This run uses the IHP SG13G2 PDK with a modified .lib file. The gates' delay, capacitance and power values were changed, so the results differ from those of the original IHP SG13G2. The other PDK files (.lef, .gds, wire RC) are unchanged.

$ cat src/rtl/irq_vector_ctrl_pkg.sv
// irq_vector_ctrl_pkg
// Shared definitions for the interrupt vector controller:
//   - default channel-number and instruction-memory address widths
//   - default vector-table reset entry base and stride (word addresses)
//   - request FSM state encoding
//   - helper computing a channel's reset entry
package irq_vector_ctrl_pkg;

    // Default channel-number width (2**NBIT_IRQ must cover the channel count).
    localparam int unsigned NBIT_IRQ     = 2;
    // Instruction-memory word-address width.
    localparam int unsigned IM_ADDR_NBIT = 10;

    // Channel 0 resets to word 'h123 (byte 'h48c); channels are 'h20 words apart.
    localparam int unsigned DEF_ENTR_BASE   = 'h123;
    localparam int unsigned DEF_ENTR_STRIDE = 'h20;

    typedef enum logic [0:0] {
        StIdle = 1'b0,
        StReq  = 1'b1
    } irq_state_e;

    // Untruncated reset entry for channel ch; the caller narrows it to its
    // address width.
    function automatic int unsigned entr_reset(input int unsigned base,
                                               input int unsigned stride,
                                               input int unsigned ch);
        return base + ch * stride;
    endfunction

endpackage

$ cat src/rtl/irq_vector_ctrl_if.sv
// irq_vector_ctrl_if
// Bundles every non-clock/reset signal of the interrupt vector controller.
//   master : the controller side (consumes sources, mask, table writes,
//            ack/eret; drives the request, channel, entry and in-service set)
//   slave  : the core / source side, directions mirrored
// Signals:
//   irq_src[NCH]    raw level interrupt sources
//   irq_mask[NCH]   1 = channel enabled
//   vt_we/vt_idx/vt_data   vector-table write port
//   irq_req/irq_num/irq_entr   registered request to the core
//   irq_ack         core accepts the request (pulse)
//   eret            core returns from the current ISR (pulse)
//   in_service[NCH] channels currently being serviced
interface irq_vector_ctrl_if
    import irq_vector_ctrl_pkg::*;
#(
    parameter int unsigned NCH  = 3,
    parameter int unsigned NBIT = NBIT_IRQ,
    parameter int unsigned AW   = IM_ADDR_NBIT
);

    logic [NCH-1:0]  irq_src;
    logic [NCH-1:0]  irq_mask;
    logic            vt_we;
    logic [NBIT-1:0] vt_idx;
    logic [AW-1:0]   vt_data;
    logic            irq_req;
    logic [NBIT-1:0] irq_num;
    logic [AW-1:0]   irq_entr;
    logic            irq_ack;
    logic            eret;
    logic [NCH-1:0]  in_service;

    modport master (
        input  irq_src,
        input  irq_mask,
        input  vt_we,
        input  vt_idx,
        input  vt_data,
        input  irq_ack,
        input  eret,
        output irq_req,
        output irq_num,
        output irq_entr,
        output in_service
    );

    modport slave (
        output irq_src,
        output irq_mask,
        output vt_we,
        output vt_idx,
        output vt_data,
        output irq_ack,
        output eret,
        input  irq_req,
        input  irq_num,
        input  irq_entr,
        input  in_service
    );

endinterface

$ cat src/rtl/irq_prio_enc.sv
// irq_prio_enc
// Combinational lowest-index-first priority encoder.
// Ports:
//   req[NCH]    request vector
//   valid       any bit of req set
//   idx[NBIT]   index of the lowest set bit (0 when valid is low)
module irq_prio_enc #(
    parameter int unsigned NCH  = 3,
    parameter int unsigned NBIT = 2
) (
    input  logic [NCH-1:0]  req,
    output logic            valid,
    output logic [NBIT-1:0] idx
);

    always_comb begin
        valid = |req;
        idx   = '0;
        // Scan high to low so the lowest set index is the last one written.
        for (int i = int'(NCH) - 1; i >= 0; i--) begin
            if (req[i]) begin
                idx = NBIT'(i);
            end
        end
    end

endmodule

$ cat src/rtl/irq_vector_ctrl.sv
// irq_vector_ctrl
// Interrupt controller for the core: captures rising edges on NCH level
// sources, masks them, arbitrates by fixed priority (channel 0 highest) and
// presents one registered {channel, ISR entry} request through a req/ack
// handshake. A runtime-writable vector table supplies the entries; channels
// stay in service until the core signals eret.
// Ports:
//   clk   clock, all state updates on the rising edge
//   rst   synchronous active-high reset
//   bus   irq_vector_ctrl_if.master (sources, mask, table write port,
//         request/ack, eret, in-service set)
// Build option:
//   IRQ_NESTING_EN  when defined, a channel strictly higher in priority than
//                   every in-service channel may preempt (nested ISRs);
//                   otherwise a new request waits until nothing is in service.
module irq_vector_ctrl
    import irq_vector_ctrl_pkg::*;
#(
    parameter int unsigned NCH         = 3,
    parameter int unsigned NBIT        = NBIT_IRQ,
    parameter int unsigned AW          = IM_ADDR_NBIT,
    parameter int unsigned ENTR_BASE   = DEF_ENTR_BASE,
    parameter int unsigned ENTR_STRIDE = DEF_ENTR_STRIDE
) (
    input logic                clk,
    input logic                rst,
    irq_vector_ctrl_if.master  bus
);

    irq_state_e      state_q, state_d;
    logic [NCH-1:0]  src_q;
    logic [NCH-1:0]  pending_q, pending_d;
    logic [NCH-1:0]  in_service_q, in_service_d;
    logic [NBIT-1:0] num_q, num_d;
    logic [AW-1:0]   entr_q, entr_d;
    logic [AW-1:0]   vt_q [NCH];

    logic [NCH-1:0]  elig;
    logic [NCH-1:0]  preempt_ok;
    logic            win_valid;
    logic [NBIT-1:0] win_idx;
    logic [AW-1:0]   win_entr;
    logic            isv_valid;
    logic [NBIT-1:0] isv_idx;
    logic [NCH-1:0]  isv_oh;
    logic [NCH-1:0]  num_oh;
    logic            ack_take;
    logic            sel_enabled;

    // ---------------------------------------------------------------------
    // Arbitration
    // ---------------------------------------------------------------------
    assign elig = pending_q & bus.irq_mask & ~in_service_q & preempt_ok;

    irq_prio_enc #(
        .NCH  (NCH),
        .NBIT (NBIT)
    ) u_win_enc (
        .req   (elig),
        .valid (win_valid),
        .idx   (win_idx)
    );

    // Lowest in-service channel: the one eret retires, and the preemption
    // threshold when nesting is enabled.
    irq_prio_enc #(
        .NCH  (NCH),
        .NBIT (NBIT)
    ) u_isv_enc (
        .req   (in_service_q),
        .valid (isv_valid),
        .idx   (isv_idx)
    );

`ifdef IRQ_NESTING_EN
    always_comb begin
        preempt_ok = '0;
        for (int i = 0; i < int'(NCH); i++) begin
            preempt_ok[i] = !isv_valid || (i < int'(isv_idx));
        end
    end
`else
    assign preempt_ok = {NCH{~isv_valid}};
`endif

    // Decode the latched channel and the lowest in-service channel; also
    // mux the winner's table entry without indexing past NCH.
    always_comb begin
        num_oh   = '0;
        isv_oh   = '0;
        win_entr = '0;
        for (int i = 0; i < int'(NCH); i++) begin
            num_oh[i] = (num_q == NBIT'(i));
            isv_oh[i] = (isv_idx == NBIT'(i));
            if (win_idx == NBIT'(i)) begin
                win_entr = vt_q[i];
            end
        end
    end

    assign ack_take    = (state_q == StReq) && bus.irq_ack;
    assign sel_enabled = |(num_oh & bus.irq_mask);

    // ---------------------------------------------------------------------
    // Request FSM
    // ---------------------------------------------------------------------
    always_comb begin
        state_d = state_q;
        num_d   = num_q;
        entr_d  = entr_q;
        case (state_q)
            StIdle: begin
                if (win_valid) begin
                    state_d = StReq;
                    num_d   = win_idx;
                    entr_d  = win_entr;
                end
            end
            StReq: begin
                // Request is frozen until accepted or its channel is masked.
                if (bus.irq_ack) begin
                    state_d = StIdle;
                end else if (!sel_enabled) begin
                    state_d = StIdle;
                end
            end
            default: state_d = StIdle;
        endcase
    end

    // ---------------------------------------------------------------------
    // Pending and in-service bookkeeping
    // ---------------------------------------------------------------------
    always_comb begin
        // A fresh edge on the channel being acked keeps it pending.
        pending_d = pending_q;
        if (ack_take) begin
            pending_d = pending_d & ~num_oh;
        end
        pending_d = pending_d | (bus.irq_src & ~src_q);

        // eret retires the lowest in-service channel before ack adds one.
        in_service_d = in_service_q;
        if (bus.eret && isv_valid) begin
            in_service_d = in_service_d & ~isv_oh;
        end
        if (ack_take) begin
            in_service_d = in_service_d | num_oh;
        end
    end

    always_ff @(posedge clk) begin
        if (rst) begin
            state_q      <= StIdle;
            src_q        <= '0;
            pending_q    <= '0;
            in_service_q <= '0;
            num_q        <= '0;
            entr_q       <= '0;
        end else begin
            state_q      <= state_d;
            src_q        <= bus.irq_src;
            pending_q    <= pending_d;
            in_service_q <= in_service_d;
            num_q        <= num_d;
            entr_q       <= entr_d;
        end
    end

    // ---------------------------------------------------------------------
    // Vector table; indices at or above NCH match no entry and are dropped.
    // ---------------------------------------------------------------------
    always_ff @(posedge clk) begin
        for (int i = 0; i < int'(NCH); i++) begin
            if (rst) begin
                vt_q[i] <= AW'(entr_reset(ENTR_BASE, ENTR_STRIDE, i));
            end else if (bus.vt_we && (bus.vt_idx == NBIT'(i))) begin
                vt_q[i] <= bus.vt_data;
            end
        end
    end

    assign bus.irq_req    = (state_q == StReq);
    assign bus.irq_num    = num_q;
    assign bus.irq_entr   = entr_q;
    assign bus.in_service = in_service_q;

endmodule

$ cat src/flat_wrapper.sv
// flat-port wrapper written by rule: the top's interface ports become plain ports
module irq_vector_ctrl_flat import irq_vector_ctrl_pkg::*;
#(
    parameter int unsigned NCH         = 3,
    parameter int unsigned NBIT        = NBIT_IRQ,
    parameter int unsigned AW          = IM_ADDR_NBIT,
    parameter int unsigned ENTR_BASE   = DEF_ENTR_BASE,
    parameter int unsigned ENTR_STRIDE = DEF_ENTR_STRIDE
)
  (clk, rst, bus_irq_src, bus_irq_mask, bus_vt_we, bus_vt_idx, bus_vt_data, bus_irq_ack, bus_eret, bus_irq_req, bus_irq_num, bus_irq_entr, bus_in_service);
  irq_vector_ctrl_if #(.NCH(NCH), .NBIT(NBIT), .AW(AW)) bus_i ();
  input logic clk;
  input logic rst;
  input wire logic [$bits(bus_i.irq_src)-1:0] bus_irq_src;
  input wire logic [$bits(bus_i.irq_mask)-1:0] bus_irq_mask;
  input wire logic [$bits(bus_i.vt_we)-1:0] bus_vt_we;
  input wire logic [$bits(bus_i.vt_idx)-1:0] bus_vt_idx;
  input wire logic [$bits(bus_i.vt_data)-1:0] bus_vt_data;
  input wire logic [$bits(bus_i.irq_ack)-1:0] bus_irq_ack;
  input wire logic [$bits(bus_i.eret)-1:0] bus_eret;
  output wire logic [$bits(bus_i.irq_req)-1:0] bus_irq_req;
  output wire logic [$bits(bus_i.irq_num)-1:0] bus_irq_num;
  output wire logic [$bits(bus_i.irq_entr)-1:0] bus_irq_entr;
  output wire logic [$bits(bus_i.in_service)-1:0] bus_in_service;
  assign bus_i.irq_src = bus_irq_src;
  assign bus_i.irq_mask = bus_irq_mask;
  assign bus_i.vt_we = bus_vt_we;
  assign bus_i.vt_idx = bus_vt_idx;
  assign bus_i.vt_data = bus_vt_data;
  assign bus_i.irq_ack = bus_irq_ack;
  assign bus_i.eret = bus_eret;
  assign bus_irq_req = bus_i.irq_req;
  assign bus_irq_num = bus_i.irq_num;
  assign bus_irq_entr = bus_i.irq_entr;
  assign bus_in_service = bus_i.in_service;
  irq_vector_ctrl #(.NCH(NCH), .NBIT(NBIT), .AW(AW), .ENTR_BASE(ENTR_BASE), .ENTR_STRIDE(ENTR_STRIDE)) u_core (.clk(clk), .rst(rst), .bus(bus_i));
endmodule
$ cat config.mk
export PLATFORM = ihp-sg13g2
export DESIGN_NAME = irq_vector_ctrl_flat
export DESIGN_NICKNAME = d
export VERILOG_FILES = /design/src/rtl/irq_vector_ctrl_pkg.sv /design/src/rtl/irq_vector_ctrl_if.sv /design/src/rtl/irq_prio_enc.sv /design/src/rtl/irq_vector_ctrl.sv /design/src/flat_wrapper.sv
export SDC_FILE = /design/constraint.sdc
export NUM_CORES = 1
export LEC_CHECK = 0
export ABC_AREA = 1
export BUFFER_PORTS_ARGS = -buffer_cell sg13g2_buf_2
export CORE_UTILIZATION = 45
export DETAILED_ROUTE_END_ITERATION = 8
export HOLD_SLACK_MARGIN = 0.06
export LIB_FILES = /design/modified/sg13g2_stdcell_typ_1p20V_25C.lib
export MAX_ROUTING_LAYER = Metal4
export PLACE_DENSITY = 0.64
export SLEW_MARGIN = 5
export SYNTH_ARGS = -nofsm -noshare
export SYNTH_HDL_FRONTEND = slang
export SYNTH_SLANG_ARGS = --single-unit
export TNS_END_PERCENT = 5
$ cat constraint.sdc
create_clock -name clk -period 2.25 [get_ports clk]
set_clock_uncertainty 0.2 [all_clocks]
set_input_delay 0.3375 -clock clk [delete_from_list [all_inputs] [get_ports clk]]
set_output_delay 0.3375 -clock clk [all_outputs]
set_load 0.03 [all_outputs]
$ cat ihp-sg13g2_excerpts/config.mk
# Some lines of ihp-sg13g2/config.mk
# A value set with ?= is a default, which the design's own settings replace.
export DONT_USE_CELLS += \
sg13g2_lgcp_1 \
sg13g2_sighold \
sg13g2_slgcp_1 \
sg13g2_dfrbp_2
export IO_PLACER_V ?= Metal2
export IO_PLACER_H ?= Metal3
export CORE_MARGIN ?= 17.5
export PLACE_DENSITY ?= 0.65
export MIN_ROUTING_LAYER    ?= Metal2
export MAX_ROUTING_LAYER    ?= Metal5
$ cat ihp-sg13g2_excerpts/tech.lef
# Some lines of ihp-sg13g2/lef/sg13g2_tech.lef
LAYER Metal2
  TYPE ROUTING ;
  DIRECTION VERTICAL ;
  PITCH 0.48 ;
  WIDTH 0.20 ;
END Metal2
LAYER Metal3
  TYPE ROUTING ;
  DIRECTION HORIZONTAL ;
  PITCH 0.42 ;
  WIDTH 0.20 ;
END Metal3
LAYER Metal4
  TYPE ROUTING ;
  DIRECTION VERTICAL ;
  PITCH 0.48 ;
  WIDTH 0.20 ;
END Metal4
LAYER Metal5
  TYPE ROUTING ;
  DIRECTION HORIZONTAL ;
  PITCH 0.42 ;
  WIDTH 0.20 ;
END Metal5
# Some lines of ihp-sg13g2/lef/sg13g2_stdcell.lef
SITE CoreSite
  CLASS CORE ;
  SIZE 0.48 BY 3.78 ;
END CoreSite
$ cat ihp-sg13g2_excerpts/setRC.tcl
# Some lines of ihp-sg13g2/setRC.tcl
# kohm/um and pF/um, for estimates until the routed wires are extracted.
set_layer_rc -layer Metal2 -resistance 2.53519E-03 -capacitance 1.69121E-04
set_layer_rc -layer Metal3 -resistance 1.54329E-03 -capacitance 1.82832E-04
set_layer_rc -layer Metal4 -resistance 6.31424E-04 -capacitance 1.66454E-04
set_layer_rc -layer Metal5 -resistance 6.84051E-04 -capacitance 8.57431E-05
set_wire_rc -signal -resistance 2.07259E-03 -capacitance 1.73072E-04
set_wire_rc -clock -resistance 2.48603E-03 -capacitance 1.44812E-04
$ cat ihp-sg13g2_excerpts/modified/cells.lib
/* modified .lib: these are not the original PDK's values */
/* Excerpt of the modified library that the flow read. It holds, for a selection of cell families,
   the type with the most instances after synthesis of run 1. Some cells of the worst setup path
   after synthesis of run 1 are included. Delay tables are given for some arcs of that path, cut to
   the rows and columns near its slews and loads. Of an arc's conditions, only those that set its
   delay on the path are kept. The other tables are samples, cut to their first index points.
   Everything else is left out. */
/* /design/modified/sg13g2_stdcell_typ_1p20V_25C.lib (modified) */
library (sg13g2_stdcell_typ_1p20V_25C) {
  delay_model : table_lookup;
  capacitive_load_unit (1,pf);
  leakage_power_unit : "1pW";
  time_unit : "1ns";
  voltage_unit : "1V";
  nom_voltage : 1.2;
  power_lut_template (POWER_7x7ds1) {
    variable_1 : input_transition_time;
    variable_2 : total_output_net_capacitance;
  }
  lu_table_template (TIMING_DELAY_7x7ds1) {
    variable_1 : input_net_transition;
    variable_2 : total_output_net_capacitance;
  }
  power_lut_template (passive_POWER_7x1ds1) {
    variable_1 : input_transition_time;
  }
  cell (sg13g2_a21oi_1) {
    area : 9.072;
    cell_leakage_power : 149.965;
    pin (Y) {
      direction : "output";
      function : "!((A1*A2)+B1)";
      timing () {
        related_pin : "A1";
        timing_sense : negative_unate;
        timing_type : combinational;
        cell_rise (TIMING_DELAY_7x7ds1) {
          index_1 ("0.0186, 0.0966, 0.174");
          index_2 ("0.001, 0.0234, 0.039");
          values ( \
            "0.0337753, 0.128666, 0.19349", \
            "0.0523064, 0.152037, 0.217166", \
            "0.0624504, 0.171685, 0.237643" \
          );
        }
      }
    }
    pin (A1) {
      direction : "input";
      capacitance : 0.00256183;
      rise_capacitance : 0.00253803;
      fall_capacitance : 0.00258563;
    }
    pin (A2) {
      direction : "input";
      capacitance : 0.00259207;
      rise_capacitance : 0.00263145;
      fall_capacitance : 0.00255269;
    }
    pin (B1) {
      direction : "input";
      capacitance : 0.00244655;
      rise_capacitance : 0.00250648;
      fall_capacitance : 0.00238662;
    }
  }
  cell (sg13g2_buf_1) {
    area : 7.2576;
    cell_leakage_power : 183.126;
    pin (X) {
      direction : "output";
      function : "A";
    }
    pin (A) {
      direction : "input";
      capacitance : 0.00219549;
      rise_capacitance : 0.00222395;
      fall_capacitance : 0.00216703;
    }
  }
  cell (sg13g2_buf_8) {
    area : 23.5872;
    pin (X) {
      direction : "output";
      function : "A";
      timing () {
        related_pin : "A";
        timing_sense : positive_unate;
        timing_type : combinational;
        cell_fall (TIMING_DELAY_7x7ds1) {
          index_1 ("0.0186, 0.0966, 0.174");
          index_2 ("0.001, 0.1872");
          values ( \
            "0.0428677, 0.0874371", \
            "0.0681346, 0.113527", \
            "0.0849572, 0.131821" \
          );
        }
      }
    }
    pin (A) {
      direction : "input";
      capacitance : 0.00830881;
      rise_capacitance : 0.00844758;
      fall_capacitance : 0.00817004;
    }
  }
  cell (sg13g2_dfrbpq_1) {
    area : 48.9888;
    cell_leakage_power : 1286.5;
    pin (Q) {
      direction : "output";
      function : "IQ";
      timing () {
        related_pin : "CLK";
        timing_sense : non_unate;
        timing_type : rising_edge;
        cell_rise (TIMING_DELAY_7x7ds1) {
          index_1 ("0.0186, 0.0966");
          index_2 ("0.001, 0.0234");
          values ( \
            "0.12505, 0.177245", \
            "0.155106, 0.207762" \
          );
        }
      }
    }
    pin (CLK) {
      direction : "input";
      capacitance : 0.00301895;
      rise_capacitance : 0.00323659;
      fall_capacitance : 0.00276504;
      internal_power () {
        rise_power (passive_POWER_7x1ds1) {
          index_1 ("0.0186, 0.0966, 0.174");
          values ( \
            "0.0180063, 0.0173766, 0.0174196" \
          );
        }
      }
    }
    pin (D) {
      direction : "input";
      capacitance : 0.00154739;
      rise_capacitance : 0.00153639;
      fall_capacitance : 0.00155839;
    }
    pin (RESET_B) {
      direction : "input";
      capacitance : 0.00554446;
      rise_capacitance : 0.00555528;
      fall_capacitance : 0.00553543;
    }
    ff (IQ,IQN) {
      clear : "RESET_B'";
      clocked_on : "CLK";
      next_state : "D";
    }
  }
  cell (sg13g2_inv_1) {
    area : 5.4432;
    cell_leakage_power : 143.647;
    pin (Y) {
      direction : "output";
      function : "!(A)";
    }
    pin (A) {
      direction : "input";
      capacitance : 0.0029248;
      rise_capacitance : 0.00297758;
      fall_capacitance : 0.00287202;
    }
  }
  cell (sg13g2_inv_2) {
    area : 7.2576;
    pin (Y) {
      direction : "output";
      function : "!(A)";
      timing () {
        related_pin : "A";
        timing_sense : negative_unate;
        timing_type : combinational;
        cell_rise (TIMING_DELAY_7x7ds1) {
          index_1 ("0.0966, 0.174");
          index_2 ("0.001, 0.0468");
          values ( \
            "0.0208714, 0.0785639", \
            "0.0256224, 0.0992651" \
          );
        }
      }
    }
    pin (A) {
      direction : "input";
      capacitance : 0.00578838;
      rise_capacitance : 0.00589193;
      fall_capacitance : 0.00568482;
    }
  }
  cell (sg13g2_nand2_1) {
    area : 7.2576;
    cell_leakage_power : 119.431;
    pin (Y) {
      direction : "output";
      function : "!(A*B)";
      internal_power () {
        related_pin : "B";
        rise_power (POWER_7x7ds1) {
          index_1 ("0.0186, 0.0966");
          index_2 ("0.001, 0.0234, 0.039");
          values ( \
            "0.00293477, 0.00315674, 0.00311961", \
            "0.00270525, 0.00295194, 0.00295975" \
          );
        }
      }
    }
    pin (A) {
      direction : "input";
      capacitance : 0.0026262;
      rise_capacitance : 0.00266415;
      fall_capacitance : 0.00258824;
    }
    pin (B) {
      direction : "input";
      capacitance : 0.00271009;
      rise_capacitance : 0.00281739;
      fall_capacitance : 0.00260278;
    }
  }
  cell (sg13g2_nand3_1) {
    area : 9.072;
    pin (Y) {
      direction : "output";
      function : "!(A*B*C)";
      timing () {
        related_pin : "A";
        timing_sense : negative_unate;
        timing_type : combinational;
        cell_fall (TIMING_DELAY_7x7ds1) {
          index_1 ("0.0186, 0.0966, 0.174");
          index_2 ("0.001, 0.0234");
          values ( \
            "0.0373402, 0.153207", \
            "0.0590075, 0.184519", \
            "0.0727882, 0.21448" \
          );
        }
      }
    }
    pin (A) {
      direction : "input";
      capacitance : 0.00262059;
      rise_capacitance : 0.00265332;
      fall_capacitance : 0.00258786;
    }
    pin (B) {
      direction : "input";
      capacitance : 0.00273864;
      rise_capacitance : 0.00283457;
      fall_capacitance : 0.0026427;
    }
    pin (C) {
      direction : "input";
      capacitance : 0.00271104;
      rise_capacitance : 0.00282123;
      fall_capacitance : 0.00260086;
    }
  }
  cell (sg13g2_nor2_1) {
    area : 7.2576;
    cell_leakage_power : 121.898;
    pin (Y) {
      direction : "output";
      function : "!(A+B)";
    }
    pin (A) {
      direction : "input";
      capacitance : 0.0026758;
      rise_capacitance : 0.00265072;
      fall_capacitance : 0.00270088;
    }
    pin (B) {
      direction : "input";
      capacitance : 0.00256877;
      rise_capacitance : 0.00263364;
      fall_capacitance : 0.0025039;
    }
  }
  cell (sg13g2_nor2_2) {
    area : 10.8864;
    pin (Y) {
      direction : "output";
      function : "!(A+B)";
      timing () {
        related_pin : "B";
        timing_sense : negative_unate;
        timing_type : combinational;
        cell_fall (TIMING_DELAY_7x7ds1) {
          index_1 ("0.0186, 0.0966");
          index_2 ("0.0234, 0.039, 0.0648");
          values ( \
            "0.0461821, 0.0631033, 0.090945", \
            "0.0844383, 0.106157, 0.137686" \
          );
        }
      }
    }
    pin (A) {
      direction : "input";
      capacitance : 0.00510692;
      rise_capacitance : 0.00506669;
      fall_capacitance : 0.00514716;
    }
    pin (B) {
      direction : "input";
      capacitance : 0.0049318;
      rise_capacitance : 0.00506099;
      fall_capacitance : 0.00480261;
    }
  }
  cell (sg13g2_nor2b_2) {
    area : 12.7008;
    pin (Y) {
      direction : "output";
      function : "!(A+!B_N)";
      timing () {
        related_pin : "A";
        timing_sense : negative_unate;
        timing_type : combinational;
        cell_rise (TIMING_DELAY_7x7ds1) {
          index_1 ("0.0186, 0.0966, 0.174");
          index_2 ("0.001, 0.0468");
          values ( \
            "0.0298002, 0.16191", \
            "0.0497661, 0.196176", \
            "0.0598521, 0.228747" \
          );
        }
      }
    }
    pin (A) {
      direction : "input";
      capacitance : 0.00499105;
      rise_capacitance : 0.00512862;
      fall_capacitance : 0.00485349;
    }
    pin (B_N) {
      direction : "input";
      capacitance : 0.00235881;
      rise_capacitance : 0.00239802;
      fall_capacitance : 0.00231961;
    }
  }
  cell (sg13g2_o21ai_1) {
    area : 9.072;
    cell_leakage_power : 149.435;
    pin (Y) {
      direction : "output";
      function : "!((A1+A2)*B1)";
      timing () {
        related_pin : "B1";
        timing_sense : negative_unate;
        timing_type : combinational;
        when : "(!A1 * A2)";
        cell_fall (TIMING_DELAY_7x7ds1) {
          index_1 ("0.0186, 0.0966");
          index_2 ("0.001, 0.0234, 0.039");
          values ( \
            "0.0256473, 0.105354, 0.159335", \
            "0.0431077, 0.13852, 0.193314" \
          );
        }
      }
      internal_power () {
        related_pin : "B1";
        rise_power (POWER_7x7ds1) {
          index_1 ("0.0186, 0.0966");
          index_2 ("0.001, 0.0234");
          values ( \
            "0.00182971, 0.00238457", \
            "0.00166401, 0.00212956" \
          );
        }
      }
    }
    pin (A1) {
      direction : "input";
      capacitance : 0.00266352;
      rise_capacitance : 0.0027367;
      fall_capacitance : 0.00259035;
    }
    pin (A2) {
      direction : "input";
      capacitance : 0.00263907;
      rise_capacitance : 0.00278676;
      fall_capacitance : 0.00249139;
    }
    pin (B1) {
      direction : "input";
      capacitance : 0.00253561;
      rise_capacitance : 0.0026067;
      fall_capacitance : 0.00246452;
    }
  }
  cell (sg13g2_tiehi) {
    area : 7.2576;
    cell_leakage_power : 140.52;
    pin (L_HI) {
      direction : "output";
      function : "1";
    }
  }
}
(results with the modified .lib)
* Use of the excerpt's cells after synthesis of run 1
** Cells by type
- dfrbpq_1 :: count 52, total area 2547.4 sq um
- inv_1 :: count 45, total area 244.9 sq um
- nand2_1 :: count 43, total area 312.1 sq um
- o21ai_1 :: count 30, total area 272.2 sq um
- nand3_1 :: count 19, total area 172.4 sq um
- a21oi_1 :: count 18, total area 163.3 sq um
- nor2_1 :: count 15, total area 108.9 sq um
- buf_1 :: count 6, total area 43.5 sq um
- nor2_2 :: count 5, total area 54.4 sq um
- buf_8 :: count 1, total area 23.6 sq um
- nor2b_2 :: count 1, total area 12.7 sq um
- inv_2 :: count 1, total area 7.3 sq um
- tiehi :: count 1, total area 7.3 sq um
- types not in the excerpt (7) :: count 38, total area 382.2 sq um
- total :: count 275, total area 4352.1 sq um

* Worst setup path after synthesis of run 1, arc by arc
No wires, ideal clock.
** Start of the path
- Path kind :: input -> register
- Arrival at the input port :: 0.3375 ns
** Arcs
- buf_8 :: arc A to X, edge in and out fall to fall, slew at the input 0.0000 ns, fanout 6, load capacitance 0.0253 pF, cell delay 0.0426 ns
- nor2b_2 :: arc A to Y, edge in and out fall to rise, slew at the input 0.0166 ns, fanout 3, load capacitance 0.0080 pF, cell delay 0.0493 ns
- nand3_1 :: arc A to Y, edge in and out rise to fall, slew at the input 0.0498 ns, fanout 6, load capacitance 0.0181 pF, cell delay 0.1376 ns
- inv_2 :: arc A to Y, edge in and out fall to rise, slew at the input 0.1458 ns, fanout 6, load capacitance 0.0184 pF, cell delay 0.0497 ns
- nor2_2 :: arc B to Y, edge in and out rise to fall, slew at the input 0.0407 ns, fanout 10, load capacitance 0.0255 pF, cell delay 0.0595 ns
- nand2_1 :: arc A to Y, edge in and out fall to rise, slew at the input 0.0479 ns, fanout 1, load capacitance 0.0026 pF, cell delay 0.0304 ns
- o21ai_1 :: arc B1 to Y, edge in and out rise to fall, slew at the input 0.0230 ns, fanout 1, load capacitance 0.0016 pF, cell delay 0.0286 ns
** End of the path
- Data arrival time :: 0.7353 ns
- Data required time :: 1.9542 ns
- Setup slack :: 1.2189 ns

(results with the modified .lib)
==> run metrics, run 1 <==
Core ar. 9250 um^2; die width 133 um; Final ANT Viol Nets 0; dpl cell area 5080 um^2; via count 2102; synth top area cells dfrbpq_1 (59%), nand2_1 (7.2%), o21ai_1 (6.3%), inv_1 (5.6%), a22oi_1 (4.0%); Final Worst Setup Slack 983 ps; Initial DRC Count 83; setup total negative slack 0 ps; Tot Pwr 0.00280 W; count of final hold-check violations 0; Worst-path clk slew 30 ps; Core Rows 25; Comb power frac 9.1%; Tot GR Track Use 9.57%; pwr dens 482 nW/um^2; area delta synth->final 33.8%; area share of the largest cell type after synthesis 58.5%; Net Sw Power 0.000347 W; CTS tree built; max-fanout violation count 0; dpl cells 369; layout net count 439; Post-Layout Inst Area 5820 um^2; antenna violations before repair 0; share of cells above drive strength 1 12.9%; diode count 0; fin. max-slew vios 0; Die Span Y 133 um; worst setup path endpoint u_core.vt_q[0][7]; # resized after CTS 0; largest net degree at the start of global routing 9; Mapped Cells 275; Worst Path Arrival 1120 ps; Primary FF master, synth dfrbpq_1; RSZ-0062 raised after global routing false; Layout Cells excl Fill 418; data required time of the worst path 2100 ps; synthesized area per cell 15.8 um^2; fmax 790 MHz; register-to-register path setup slack 1170 ps; CTS Buf Count 9; Slew HR 88.8%; Peak supply drop 0.00450 V; r2r worst-path depth 8; Setup WS pre-CTS 835 ps; HP Class reg2reg; Lkg Pwr 561 nW; sw frac 12.4%; Worst Setup End Kind flop; Final setup viols 0; RePlAce Congestion 0.590; drt wl/cell 19.8 um; outcome finished clean; number of global-route vias before repair 2335; worst path cell trace buf_2 -> nor2b_2 -> nand3_1 -> inv_1 -> nor2_2 -> buf_1 -> nand2_1 -> o21ai_1; root buf cell buf_4; YS warnings 1; Total Wirelength 8270 um; htree depth 3; Slowest-stage cell, CP nand3_1; register area share after synthesis 58.5%; first-pass GRT wire length 13500 um; Crit Path Category in2reg; crit path max fanout 7; Crit. Startpoint bus_vt_we; Cell variety after synth 20; worst r2r src u_core.pending_q[2]; Synth Register Bits 52; Clock power frac 15.4%; Max stage delay on crit path 250 ps; Max-cap violations 0; worst-margin pin slew 280 ps; post-synthesis cell area 4350 um^2; GR Overflow Total 0; vias per std cell 5.03; post-DP HPWL 6030 um; CTS Buffer Depth 2; min Tclk post-route 1270 ps; initial core utilization 47.0%; cell taking the most area after synthesis dfrbpq_1; Tapcell Cnt 0; P_int 0.00246 W; Clk Latency, worst-skew pair 150 ps; 1st-pass router iterations 4; Final Cycle Share 56.3%; IO Port Bufs 38; # clock sinks 52; startpoint class of the critical path input pin; Flop pwr share 75.5%; Post-route DRC 0; R2R Path End u_core.bus.irq_entr[1]; # IOs 39; die area 17800 um^2
-- cell families (layout without fill, tap and decap cells) --
logic type,Yosys count,count (layout),synth area share (%)
other cells,1,52,0.167
buf+inv,56,148,7.96
compound gates,64,64,14.0
flops,52,52,58.5
simple gates,102,102,19.3
-- worst max-delay path, delay by kind of cell --
family	cells	cell delay, ps
AO/OA/AOI/OAI	1	40
AND/OR/NAND/NOR	4	460
buffers and inverters	3	270
-- placed cells by master (no fill, tap or decap) --
master         instances
a21oi_1               18
a22oi_1               16
buf_1                 15
buf_2                 38
buf_4                  9
dfrbpq_1              52
dlygate4sd3_1         36
inv_1                 49
inv_2                  1
nand2_1               43
nand2b_1               2
nand3_1               19
nand3b_1               1
nand4_1                3
nor2_1                15
nor2_2                 5
nor2b_1                3
nor2b_2                1
nor3_1                10
o21ai_1               30
tiehi                 52
-- stage by stage --
step / hold WS (ps) / util (%)
floorplan: -0.321 / -
global placement: 7.81 / 54.9
detailed placement: 9.84 / 54.9
CTS: 60.0 / 62.9
global route: 70.2 / 62.9
finish: 55.7 / 62.9
-- worst min path at each step --
stage,start,end,slack (ps),cells after the start
4_1_cts,u_core.src_q[2],u_core.pending_q[2],60,3
3_5_place_dp,u_core.vt_q[1][0],u_core.vt_q[1][0],10,2
6_report,u_core.src_q[2],u_core.pending_q[2],60,3
5_1_grt,u_core.src_q[0],u_core.pending_q[0],70,3
2_1_floorplan,u_core.vt_q[2][0],u_core.vt_q[2][0],-0.3,2
3_3_place_gp,u_core.vt_q[0][1],u_core.vt_q[0][1],8,2
-- what timing repair did --
item                      4_1_cts  5_1_grt
setup buffers                   0        0
hold buffers                   36        0
hold endpoints to repair       45        0
-- state kept, by name (all words and copies together) (netlist names) --
signal and flops:
u_core.bus.in_service 3, u_core.bus.irq_entr 10, u_core.bus.irq_num 2, u_core.bus.irq_req 1
u_core.pending_q 3, u_core.src_q 3, u_core.vt_q 30
-- power by group through the flow --
stage,clock network [W],logic [W],registers [W]
2_1_floorplan,0,0.000108,0.00216
3_3_place_gp,0,0.000212,0.00214
3_5_place_dp,0,0.000213,0.00214
4_1_cts,0.000443,0.000256,0.00212
5_1_grt,0.000484,0.000280,0.00212
6_report,0.000433,0.000255,0.00212
-- cell usage after synthesis, types with 2 or more instances --
master	instances
dfrbpq_1	52
inv_1	45
nand2_1	43
o21ai_1	30
nand3_1	19
a21oi_1	18
a22oi_1	16
nor2_1	15
nor3_1	10
buf_1	6
nor2_2	5
buf_2	3
nand4_1	3
nor2b_1	3
nand2b_1	2
-- area by class of cell --
class	count	area, um^2
fillers	492	3430
flip-flops and latches	52	2550
multi-input cells	166	1450
repair buffers	89	1040
tie cells	52	377
inverters	46	252
clock buffers	9	131
clock inverters	4	21.8
-- metal layers --
metal / vias up / routed length, um / GRT usage, % / share of wire [%]
Metal1: 1176 / - / - / -
Metal2: 891 / 4330 / 17.5 / 52
Metal3: 35 / 3750 / 10.8 / 45
Metal4: 0 / 194 / 0 / 2.3
Metal5: - / 0 / - / 0
No activity file was read; power rests on OpenSTA's default activity.
==> run 2, diff against run 1 <==
- clock period: 2.25 -> 1.2 ns (I/O delays scaled with it)
(results with the modified .lib)
==> run 2 against run 1 <==
Net effect:
- count of clock-buffer cells in the layout is the same
- power rose by 90%
- design area rose by 5.5%
- register-to-register slack lost 1000 ps
- combinational power up 110%
- sequential share of layout area down 2.3 points
- sequential cell count is the same
- global-route usage increased by 0.22 points
- wire length grew 2.8%
- worst setup slack got worse by 950 ps
- largest power group unchanged
==> run metrics, run 2 (synthesized netlist as in run 1, its figures left out) <==
outcome finished clean; layout net count 462; Crit Path Category in2reg; Max-cap violations 0; largest net degree at the start of global routing 9; count of final hold-check violations 0; max-fanout violation count 0; dpl cells 375; root buf cell buf_4; Post-Layout Inst Area 6140 um^2; min Tclk post-route 1170 ps; Tot GR Track Use 9.78%; via count 2216; multi-input logic area 1450 um^2; Slew HR 92.8%; register area 2550 um^2; area delta synth->final 41.1%; data required time of the worst path 1060 ps; most common cell after layout, fill and taps aside dlygate4sd3_1; antenna violations before repair 0; first-pass GRT wire length 13900 um; fin. max-slew vios 0; Final Worst Setup Slack 30.2 ps; Filler cells 490; Metal3 WL 3670 um; Slowest-stage cell, CP dlygate4sd3_1; Post-route DRC 0; Core ar. 9250 um^2; fmax 855 MHz; largest register by flop count u_core.vt_q; Worst-path clk slew 30 ps; Worst Path Arrival 1030 ps; htree depth 3; Die Span Y 133 um; Layout Cells excl Fill 441; initial core utilization 47.0%; # clock sinks 52; GR Overflow Total 0; Total Wirelength 8500 um; 1st-pass router iterations 4; CTS Buf Count 9; # resized after CTS 0; RePlAce Congestion 0.594; RSZ-0062 raised after global routing false; setup bufs post-CTS 0; most used cell, CP dlygate4sd3_1; dpl cell area 5130 um^2; pwr dens 866 nW/um^2; die area 17800 um^2; Max stage delay on crit path 260 ps; number of global-route vias before repair 2391; startpoint class of the critical path input pin; commonest cells after routing, fill and taps aside dlygate4sd3_1 (53), dfrbpq_1 (52), tiehi (52); # IOs 39; CTS Buffer Depth 2; die width 133 um; diode count 0; highest metal used Metal4; setup total negative slack 0 ps; Tapcell Cnt 0; HP Class reg2reg; Worst Setup End Kind flop; Metal4 WL 136 um; CTS tree built; Lkg Pwr 511 nW; post-DP HPWL 6140 um; Final ANT Viol Nets 0; vias per std cell 5.02; worst path cell trace buf_2 -> dlygate4sd3_1 -> nor2_2 -> buf_1 -> nand2_1 -> o21ai_1 -> dlygate4sd3_1; crit path max fanout 6; Initial DRC Count 160; Core Rows 25; Final Cycle Share 97.5%; WL Metal2 4690 um; Final setup viols 0; max reg flops 30; Clk Latency, worst-skew pair 150 ps; Setup WS pre-CTS 154 ps; drt wl/cell 19.3 um; IO Port Bufs 38; share of cells above drive strength 1 12.2%; Peak supply drop 0.00910 V; worst-margin pin slew 181 ps
==> run 2: final timing paths <==
check                                         startpoint                endpoint  slack, ps  cells after the start
worst max-delay path                                 rst       u_core.vt_q[2][9]         30                      7
worst min-delay path              u_core.bus.irq_entr[3]  u_core.bus.irq_entr[3]         60                      2
worst min register to register    u_core.bus.irq_entr[3]  u_core.bus.irq_entr[3]         60                      2
worst max register to register  u_core.bus.in_service[0]  u_core.bus.irq_entr[8]        140                      9
==> run 2: area by class of cell <==
type,instances,area share (%)
clock buffers,9,2.13
clock inverters,4,0.354
inverters,46,4.11
multi-input cells,166,23.6
flip-flops and latches,52,41.5
tie cells,52,6.14
repair buffers,112,22.2
==> run 2: per-stage QoR <==
stage | hold WS (ps) | power [W] | utilization, %
6_report | 57.9 | 0.00532 | 66.4
3_3_place_gp | 10.6 | 0.00441 | 55.4
2_1_floorplan | -0.321 | 0.00425 | -
4_1_cts | 62.5 | 0.00533 | 66.4
3_5_place_dp | 10.6 | 0.00441 | 55.4
5_1_grt | 70.8 | 0.00546 | 66.4
==> run 2: power breakdown <==
part           total, W  internal (W)  switching [W]
Sequential      0.00397       0.00394      0.0000338
Clock          0.000821      0.000427       0.000393
Combinational  0.000524      0.000283       0.000240
==> run 2: critical path, delay by kind of cell <==
| family | cells | cell delay, ps |
|---|---|---|
| and+or+nand+nor | 2 | 160 |
| buffers and inverters | 4 | 660 |
| AOI/OAI and AO/OA | 1 | 30 |
==> run 2: metal layers <==
metal	vias to the layer above	track usage [%]
Metal4	0	0
Metal5	-	-
Metal2	973	18.5
Metal1	1221	-
Metal3	22	10.6
==> run 2: timing repair <==
action / 4_1_cts / 5_1_grt
setup endpoints to repair: 0 / 0
hold buffers: 53 / 0
endpoints found under the hold margin: 50 / 0
==> run 3, diff against run 2 <==
- PLACE_DENSITY: 0.64 -> 0.67
- clock period: 1.2 -> 1 ns (I/O delays scaled with it)
(results with the modified .lib)
==> run 3 against run 2 <==
Net effect:
- worst hold slack worse by 9.5 ps
- worst setup slack worse by 25 ps
- power up 21%
- sequential share of layout area down 1.9 points
- non-clock buffer count up 23
- sequential power up 20%
- via count up 9.1%
- first-iteration DRC count down 14%
- register-to-register slack worse by 120 ps
- critical path type unchanged
- largest power group unchanged
==> run metrics, run 3 (synthesized netlist as in run 1, its figures left out) <==
outcome finished clean; Worst-path clk slew 30 ps; root buf cell buf_4; Final ANT Viol Nets 0; Setup WS pre-CTS 1.66 ps; Final Cycle Share 99.4%; post-DP HPWL 6140 um; Layout Cells excl Fill 464; Slew HR 93.9%; Worst path top cell family by delay buffers and inverters; Core ar. 9250 um^2; htree depth 3; Total Wirelength 8840 um; Peak supply drop 0.00926 V; most common cell after layout, fill and taps aside dlygate4sd3_1; Tot GR Track Use 9.83%; CTS tree built; RePlAce Congestion 0.614; Worst Path Arrival 860 ps; largest net degree at the start of global routing 9; CP bufs+invs 4; Max stage delay on crit path 260 ps; stages on the worst setup path 8; IO Port Bufs 38; GR Overflow Total 0; fin. max-slew vios 0; Max-cap violations 0; Post-route DRC 0; R2R Path End u_core.bus.in_service[2]; count of final hold-check violations 0; data required time of the worst path 860 ps; CTS Buf Count 9; Slowest-stage cell, CP dlygate4sd3_1; largest register by flop count u_core.vt_q; crit path max fanout 8; worst path cell trace buf_2 -> nor2b_2 -> nand3_1 -> inv_1 -> nor2_2 -> buf_1 -> a22oi_1 -> dlygate4sd3_1; Initial DRC Count 137; fmax 1010 MHz; max reg flops 30; startpoint class of the critical path input pin; initial core utilization 47.0%; Tot Pwr 0.00643 W; Crit Path Category in2reg; worst setup path endpoint u_core.vt_q[0][8]; min Tclk post-route 994 ps; Final Core Density 69.6%; pwr dens 998 nW/um^2; RSZ-0062 raised after global routing true; via count 2417; first-pass GRT wire length 14200 um; layout net count 485; antenna violations before repair 0; dpl cells 382; die width 133 um; Clk Latency, worst-skew pair 150 ps; Crit. Startpoint bus_vt_we; max-fanout violation count 0; CTS Buffer Depth 2; share of cells above drive strength 1 14.0%; Core Rows 25; number of global-route vias before repair 2516; # clock sinks 52; 1st-pass router iterations 4; die area 17800 um^2; worst r2r src u_core.bus.irq_req; Worst Setup End Kind flop; diode count 0; worst-margin pin slew 152 ps; commonest cells after routing, fill and taps aside dlygate4sd3_1 (60), tiehi (52), dfrbpq_1 (50); # IOs 39; vias per std cell 5.21; drt wl/cell 19.1 um; area delta synth->final 48.0%; Tapcell Cnt 0; HP Class in2reg; Final Worst Setup Slack 5.60 ps; register-to-register path setup slack 20 ps; Final setup viols 0; Die Span Y 133 um; Lkg Pwr 483 nW; r2r worst-path depth 5
[run 3: how the worst min path moves through the flow]
stage | cells after the start | startpoint | slack, ps | endpoint
floorplan | 2 | u_core.vt_q[2][0] | -0.3 | u_core.vt_q[2][0]
detailed placement | 2 | u_core.vt_q[0][8] | 10 | u_core.vt_q[0][8]
global placement | 2 | u_core.vt_q[0][5] | 8 | u_core.vt_q[0][5]
finish | 4 | bus_irq_ack | 50 | u_core.pending_q[0]
CTS | 4 | bus_irq_ack | 50 | u_core.pending_q[0]
global route | 4 | bus_irq_ack | 50 | u_core.pending_q[0]
[run 3: metal layers]
| metal | vias up | share of wire [%] | track usage (%) | wire length [um] |
|---|---|---|---|---|
| Metal1 | 1266 | - | - | - |
| Metal2 | 1090 | 54 | 18.4 | 4740 |
| Metal3 | 61 | 43 | 10.7 | 3800 |
| Metal4 | 0 | 3.4 | 0.106 | 304 |
| Metal5 | - | 0 | - | 0 |
[run 3: per-stage QoR]
| step | setup TNS [ps] | hold WS, ps | instance area [um^2] |
|---|---|---|---|
| 2_1_floorplan | 0 | -0.321 | 4720 |
| 4_1_cts | 0 | 46.6 | 6420 |
| 6_report | 0 | 48.4 | 6440 |
| 3_5_place_dp | 0 | 11.1 | 5190 |
| 3_3_place_gp | 0 | 8.03 | 5190 |
| 5_1_grt | -418 | 51.6 | 6440 |
[run 3: power breakdown]
part / total (W) / internal (W) / switching (W)
registers: 0.00477 / 0.00473 / 0.0000383
logic: 0.000684 / 0.000385 / 0.000298
clock network: 0.000979 / 0.000513 / 0.000466
[run 3: worst reg2reg max path, stage delays in order, from the launching register on]
cell and delay [ps]:
dfrbpq_1 150, buf_2 60, nand4_1 70, buf_1 70
dlygate4sd3_1 280, a21oi_1 70
[run 3: what timing repair did]
item | CTS | global route
endpoints found under the setup margin | 0 | 35
hold buffers | 66 | 1
setup buffers | 0 | 4
resized for setup | 0 | 11
endpoints found under the hold margin | 50 | 2
[run 3: layout make-up]
class	instances	area, um^2
inverters	46	256
flip-flops and latches	52	2550
fillers	452	2810
clock inverters	4	21.8
clock buffers	9	131
repair buffers	135	1650
tie cells	52	377
multi-input cells	166	1450
